`config.mk`:
```
export PLATFORM = ihp-sg13g2
export DESIGN_NAME = mult_fu
export DESIGN_NICKNAME = d
export VERILOG_FILES = /design/src/rtl/mult_fu.sv
export SDC_FILE = /design/constraint.sdc
export NUM_CORES = 2
export LEC_CHECK = 0
export BUFFER_PORTS_ARGS = -buffer_cell sg13g2_buf_4
export CAP_MARGIN = 0
export CORE_ASPECT_RATIO = 1.5
export CORE_MARGIN = 25
export CORE_UTILIZATION = 60
export DETAILED_ROUTE_END_ITERATION = 6
export PLACE_DENSITY = 0.72
export SETUP_SLACK_MARGIN = 0.02
export SYNTH_ARGS = -nofsm -noshare
export SYNTH_HDL_FRONTEND = slang
export SYNTH_SLANG_ARGS = --single-unit
```
`constraint.sdc`:
```
create_clock -name clock -period 10.9 [get_ports clock]
set_input_delay 2.18 -clock clock [delete_from_list [all_inputs] [get_ports clock]]
set_output_delay 2.18 -clock clock [all_outputs]
set_load 0.01 [all_outputs]
```
`src/rtl/mult_fu.sv`:
```
// mult_fu: pipelined RV32M MUL/MULH/MULHSU/MULHU unit from the RS multiply issue port to the CDB.
// Latency: MULT_STAGES cycles from issue to cdb_req, plus one cycle per denied grant.
// Backpressure: elastic stages hold on denied grant; avail reserves a slot conservatively.
// Optional feature: define MULT_SQUASH_EN to add a squash port that flushes all in-flight ops.

package mult_fu_pkg;

    localparam int PRN_WIDTH     = 6;
    localparam int ROB_CNT_WIDTH = 5;

    // RV32M funct3 encodings; anything else is executed as MUL.
    localparam logic [2:0] FUNC_MUL    = 3'b000;
    localparam logic [2:0] FUNC_MULH   = 3'b001;
    localparam logic [2:0] FUNC_MULHSU = 3'b010;
    localparam logic [2:0] FUNC_MULHU  = 3'b011;

    typedef struct packed {
        logic                     valid;
        logic [2:0]               func;
        logic [31:0]              op1;
        logic [31:0]              op2;
        logic [PRN_WIDTH-1:0]     dest_prn;
        logic [ROB_CNT_WIDTH-1:0] robn;
    } FU_PACKET;

    typedef struct packed {
        logic [PRN_WIDTH-1:0] dest_prn;
        logic [31:0]          value;
    } CDB_PACKET;

endpackage

module mult_fu
    import mult_fu_pkg::*;
#(
    // Legal depths: 1, 2, 4, 8 (must divide the 32-bit multiplier evenly).
    parameter int MULT_STAGES = 4
) (
    input  logic                     clock,
    input  logic                     reset,
    input  FU_PACKET                 fu_packet,
    output logic                     avail,
    output logic                     cdb_req,
    input  logic                     cdb_gnt,
    output CDB_PACKET                cdb_out,
    output logic [ROB_CNT_WIDTH-1:0] cdb_robn
`ifdef MULT_SQUASH_EN
    ,
    input  logic                     squash
`endif
);

    localparam int LAST  = MULT_STAGES - 1;
    localparam int CHUNK = 32 / MULT_STAGES;
    localparam int CW    = $clog2(MULT_STAGES + 1);

    // One pipeline slot: the op travels with its operands and running sum.
    typedef struct packed {
        logic                     vld;
        logic [2:0]               func;
        logic [PRN_WIDTH-1:0]     prn;
        logic [ROB_CNT_WIDTH-1:0] robn;
        logic [32:0]              mcand;
        logic [32:0]              mplier;
        logic [63:0]              acc;
    } stage_t;

    stage_t                 stg_q [MULT_STAGES];
    stage_t                 stg_d [MULT_STAGES];
    logic [CW-1:0]          count_q;
    logic [CW-1:0]          count_d;
    logic [MULT_STAGES-1:0] adv;
    logic                   drain;
    logic                   stage0_free;
    logic                   accept;
    logic                   drop;
    logic                   kill;
    logic [32:0]            in_mcand;
    logic [32:0]            in_mplier;

    // 33-bit operand: the extra top bit is either a copy of bit 31 or zero.
    function automatic logic [32:0] extend(input logic [31:0] x, input logic sgn);
        return {sgn & x[31], x};
    endfunction

    // Partial product of multiplier chunk k, already shifted into place.
    // Lower chunks are unsigned slices; the top chunk keeps the sign so the
    // chunk values sum exactly to the signed 33-bit multiplier.
    function automatic logic [63:0] partial(input logic [32:0] a, input logic [32:0] b,
                                            input int k);
        logic [63:0] a64;
        logic [63:0] b64;
        logic [63:0] chunk;
        a64 = {{31{a[32]}}, a};
        b64 = {{31{b[32]}}, b};
        if (k == LAST) begin
            chunk = 64'($signed(b64) >>> (k * CHUNK));
        end else begin
            chunk = (b64 >> (k * CHUNK)) & ((64'd1 << CHUNK) - 64'd1);
        end
        return (a64 * chunk) << (k * CHUNK);
    endfunction

`ifdef MULT_SQUASH_EN
    assign kill = squash;
`else
    assign kill = 1'b0;
`endif

    // Operand extension by opcode: MULHU unsigned both, MULHSU unsigned op2.
    always_comb begin
        in_mcand  = extend(fu_packet.op1, fu_packet.func != FUNC_MULHU);
        in_mplier = extend(fu_packet.op2, (fu_packet.func != FUNC_MULHSU) &&
                                          (fu_packet.func != FUNC_MULHU));
    end

    // Elastic advance chain, resolved from the CDB end back to stage 0.
    always_comb begin
        adv       = '0;
        drain     = stg_q[LAST].vld & cdb_gnt;
        adv[LAST] = drain;
        for (int k = LAST - 1; k >= 0; k--) begin
            adv[k] = stg_q[k].vld & (~stg_q[k+1].vld | adv[k+1]);
        end
        stage0_free = ~stg_q[0].vld | adv[0];
        accept      = fu_packet.valid & stage0_free & ~kill;
        drop        = fu_packet.valid & ~stage0_free & ~kill;
    end

    // Next stage contents and occupancy; squash wipes everything in flight.
    always_comb begin
        for (int k = 0; k < MULT_STAGES; k++) begin
            stg_d[k] = stg_q[k];
        end

        if (accept) begin
            stg_d[0].vld    = 1'b1;
            stg_d[0].func   = fu_packet.func;
            stg_d[0].prn    = fu_packet.dest_prn;
            stg_d[0].robn   = fu_packet.robn;
            stg_d[0].mcand  = in_mcand;
            stg_d[0].mplier = in_mplier;
            stg_d[0].acc    = partial(in_mcand, in_mplier, 0);
        end else if (adv[0]) begin
            stg_d[0].vld = 1'b0;
        end

        for (int k = 1; k < MULT_STAGES; k++) begin
            if (adv[k-1]) begin
                stg_d[k]     = stg_q[k-1];
                stg_d[k].acc = stg_q[k-1].acc +
                               partial(stg_q[k-1].mcand, stg_q[k-1].mplier, k);
            end else if (adv[k]) begin
                stg_d[k].vld = 1'b0;
            end
        end

        count_d = count_q + CW'(accept) - CW'(drain);

        if (kill) begin
            for (int k = 0; k < MULT_STAGES; k++) begin
                stg_d[k].vld = 1'b0;
            end
            count_d = '0;
        end
    end

    // Stage and occupancy registers.
    always_ff @(posedge clock) begin
        if (reset) begin
            for (int k = 0; k < MULT_STAGES; k++) begin
                stg_q[k] <= '0;
            end
            count_q <= '0;
        end else begin
            for (int k = 0; k < MULT_STAGES; k++) begin
                stg_q[k] <= stg_d[k];
            end
            count_q <= count_d;
        end
    end

    // An issue while stage 0 is held means the RS ignored avail; the packet is lost.
    always_ff @(posedge clock) begin
        if (!reset) begin
            assert (!drop)
                else $error("mult_fu: packet robn %0d dropped, stage 0 stalled", fu_packet.robn);
        end
    end

    // avail counts the packet on the wire now, so the next cycle always has a slot.
    always_comb begin
        avail   = ({1'b0, count_q} + (CW+1)'(fu_packet.valid)) < (CW+1)'(MULT_STAGES);
        cdb_req = stg_q[LAST].vld;
        cdb_out.dest_prn = cdb_req ? stg_q[LAST].prn : '0;
        case (stg_q[LAST].func)
            FUNC_MULH, FUNC_MULHSU, FUNC_MULHU: cdb_out.value = stg_q[LAST].acc[63:32];
            default:                            cdb_out.value = stg_q[LAST].acc[31:0];
        endcase
        cdb_robn = stg_q[LAST].robn;
    end

endmodule
```
==> reports/metrics.csv <==
stage,metric,value,unit
setup_path,CP max stage cell,a221oi_1,
setup_path,CP peak stage delay,0.40,ns
timing,Max Slew Vio Count,0,
synthesis,"Top FF cell, synth",dfrbpq_1,
timing,Slew HR,0.727,
synthesis,post-synthesis register bit count,432,
clock_tree,CTS tree,done,
floorplanning,Initial Utilization,0.603,
setup_path,startpoint types,input pin,
power_and_ir_drop,Peak VDD IR,6.05,mV
global_route,GR Overflow Total,0,
final_layout,Register Area,21200,um2
floorplanning,Core Box Area,218000,um2
setup_path,critical-path maximum fanout,8,
global_route,global router's overall resource usage,0.133,
routing,DR WL/cell,24.5,um
setup_path,Crit path arrival time,8.40,ns
power_and_ir_drop,PwrDens,41.7,nW/um2
floorplanning,Die Span X,432,um
placement,GP Congestion,0.523,
timing,endpoints failing hold,0,
power_and_ir_drop,clock share of power,0.252,
synthesis,gate count after technology mapping,11700,
final_layout,nets,11800,
synthesis,top post-synthesis cells by area,"xnor2_1, dfrbpq_1, nand2_1, o21ai_1, a21oi_1",
clock_tree,CTS Sinks,432,
timing,pins over their fanout limit,0,
timing,PnR worst setup slack,2.69,ns
routing,# DRC,0,
final_layout,Syn-to-layout area delta,0.174,%
timing,Tcrit/Tclk final,0.753,
setup_path,Worst R2R Setup Slack,2.90,ns
routing,DR vias,73700,
synthesis,YS warnings,1,
power_and_ir_drop,Net Sw Power,1.63,mW
routing,DRT iter0 DRCs,5905,
synthesis,"Distinct cells, synth",43,
synthesis,cell taking the most area after synthesis,xnor2_1,
timing,setup tns final,0,ns
job,max cap viols,0,
placement,hpwl dp,244,mm
floorplanning,Tap Cells,0,
floorplanning,Die Y-Extent,622,um
placement,pre-CTS setup slack,2.44,ns
synthesis,sequential area share after synthesis,0.161,
global_route,first-pass GRT wire length,439,mm
floorplanning,site row count,151,
final_layout,Util after Layout,0.604,
outcome,outcome,finished clean,
global_route,number of global-route vias before repair,65900,
clock_tree,clock latency on the worst-skew pair,0.33,ns
final_layout,# diodes,0,
clock_tree,H-tree depth,3,
synthesis,synthesized area,131000,um2
clock_tree,CTS max path bufs,3,
setup_path,crit path kind,in2reg,
timing,clk_skew,0.0191,ns
global_route,pin count of the biggest net entering global routing,9,
routing,DRT antenna net count,0,
floorplanning,Die Area,269000,um2
power_and_ir_drop,LEAKAGE,5870,nW
synthesis,syn avg cell area,11.2,um2
routing,Vias/cell,6.31,
synthesis,top cell type's share of synthesized area,0.168,
final_layout,Filler cells,12600,
power_and_ir_drop,sw frac,0.297,
final_layout,area of the multi-input gates,94600,um2
clock_tree,post-CTS setup-driven buffer insertion count,0,
power_and_ir_drop,share of total power in combinational logic,0.319,
timing,fin crit period,8.21,ns
clock_tree,TritonCTS buffer count,63,
timing,setup repair after global routing missed its margin,no,
global_route,antenna violations before repair,3,
setup_path,Worst Path Required,11.09,ns
timing,Slew @ Worst Pin,0.684,ns
placement,Port Buffers,126,
routing,final wirelength,286,mm
synthesis,most numerous cell in the Yosys netlist,nand2_1,
timing,maximum clock frequency,0.122,GHz
setup_path,Setup crit end kind,flop,
timing,# setup viols final,0,
synthesis,Commonest cells post-synth,"nand2_1, xnor2_1, o21ai_1",
floorplanning,I/O pin total,127,
routing,First-pass DRT Iterations,6,
clock_tree,hold buffers post-CTS,0,
clock_tree,"Reg clk slew, reported paths",0.02,ns
power_and_ir_drop,cell internal pwr,3.84,mW
power_and_ir_drop,Seq pwr share,0.429,
min_path,Hold Path Class,reg2reg,
clock_tree,Root Buffer,buf_16,
final_layout,share of post-route cells with drive strength above 1,0.0212,
clock_tree,quantity of gates resized following cts,0,
layer usage:
metal	wire length (um)	global-route usage	up-vias
Metal5	211	0	-
Metal4	32000	0.0210	37
Metal3	96400	0.162	3453
Metal2	157000	0.373	32600
Metal1	-	-	37600
final timing paths:
path | to | cells after the start | startpoint
max | stg_q[0][39] | 41 | fu_packet[12]
min | stg_q[3][51] | 2 | stg_q[3][51]
max reg2reg | stg_q[2][60] | 39 | stg_q[1][82]
min reg2reg | stg_q[3][51] | 2 | stg_q[3][51]
power groups by stage:
| stage | Clock (mW) | Sequential [mW] | Combinational [mW] |
|---|---|---|---|
| floorplan | 0 | 2.31 | 1.49 |
| global placement | 0 | 2.36 | 1.68 |
| detailed placement | 0 | 2.37 | 1.73 |
| CTS | 1.39 | 2.35 | 1.73 |
| global route | 1.45 | 2.36 | 1.94 |
| finish | 1.38 | 2.35 | 1.74 |
sequential cells by signal, summed over array words and instances, names as in the netlist:
register	cells
count_q	3
stg_q	429
cells by family after synthesis:
group,Yosys count,synth area share
flip-flops,432,0.161
multiplexers,116,0.0162
other,1,0.0000554
AO/OA/AOI/OAI,2692,0.201
AND/OR/NAND/NOR,4740,0.292
XOR/XNOR,1922,0.213
buffers and inverters,1773,0.117
layout by cell type (no fill, tap or decap), types with 17 or more instances in the layout:
cell,count
nand2_1,2305
a21o_1,211
dfrbpq_1,432
buf_4,126
xnor2_1,1515
a22oi_1,260
nand2b_1,232
o21ai_1,1085
nor2_1,809
buf_16,65
nor4_1,26
a21oi_2,17
nor2b_1,152
and2_1,330
mux2_1,114
xor2_1,407
tiehi,432
buf_1,760
or3_1,31
nand3_1,180
nand4_1,116
a221oi_1,104
inv_1,384
nand3b_1,36
and3_1,29
or2_1,281
a21oi_1,1015
nor3_1,149
stage by stage:
stage	cell area, um2	power [mW]	instances	hold slack, ns
6_report	131000	5.47	11700	0.291
5_1_grt	131000	5.75	11700	0.286
4_1_cts	131000	5.47	11700	0.282
3_5_place_dp	128000	4.09	11600	0.287
3_3_place_gp	128000	4.04	11600	0.281
2_1_floorplan	134000	3.80	12100	0.273
area by class of cell:
type,instances,share of cell area
Clock buffer,65,0.0225
Inverter,386,0.0160
Multi-Input combinational cell,9470,0.721
Timing Repair Buffer,886,0.0559
Sequential cell,432,0.161
Tie cell,432,0.0239
worst max-delay path: cells and delay by family:
family                 cells  cell delay, ns
AO/OA/AOI/OAI             20            3.48
AND/OR/NAND/NOR           15            1.86
buffers and inverters      3            0.44
XOR/XNOR                   3            0.46
Note: power is estimated with default switching activity, not from simulation.
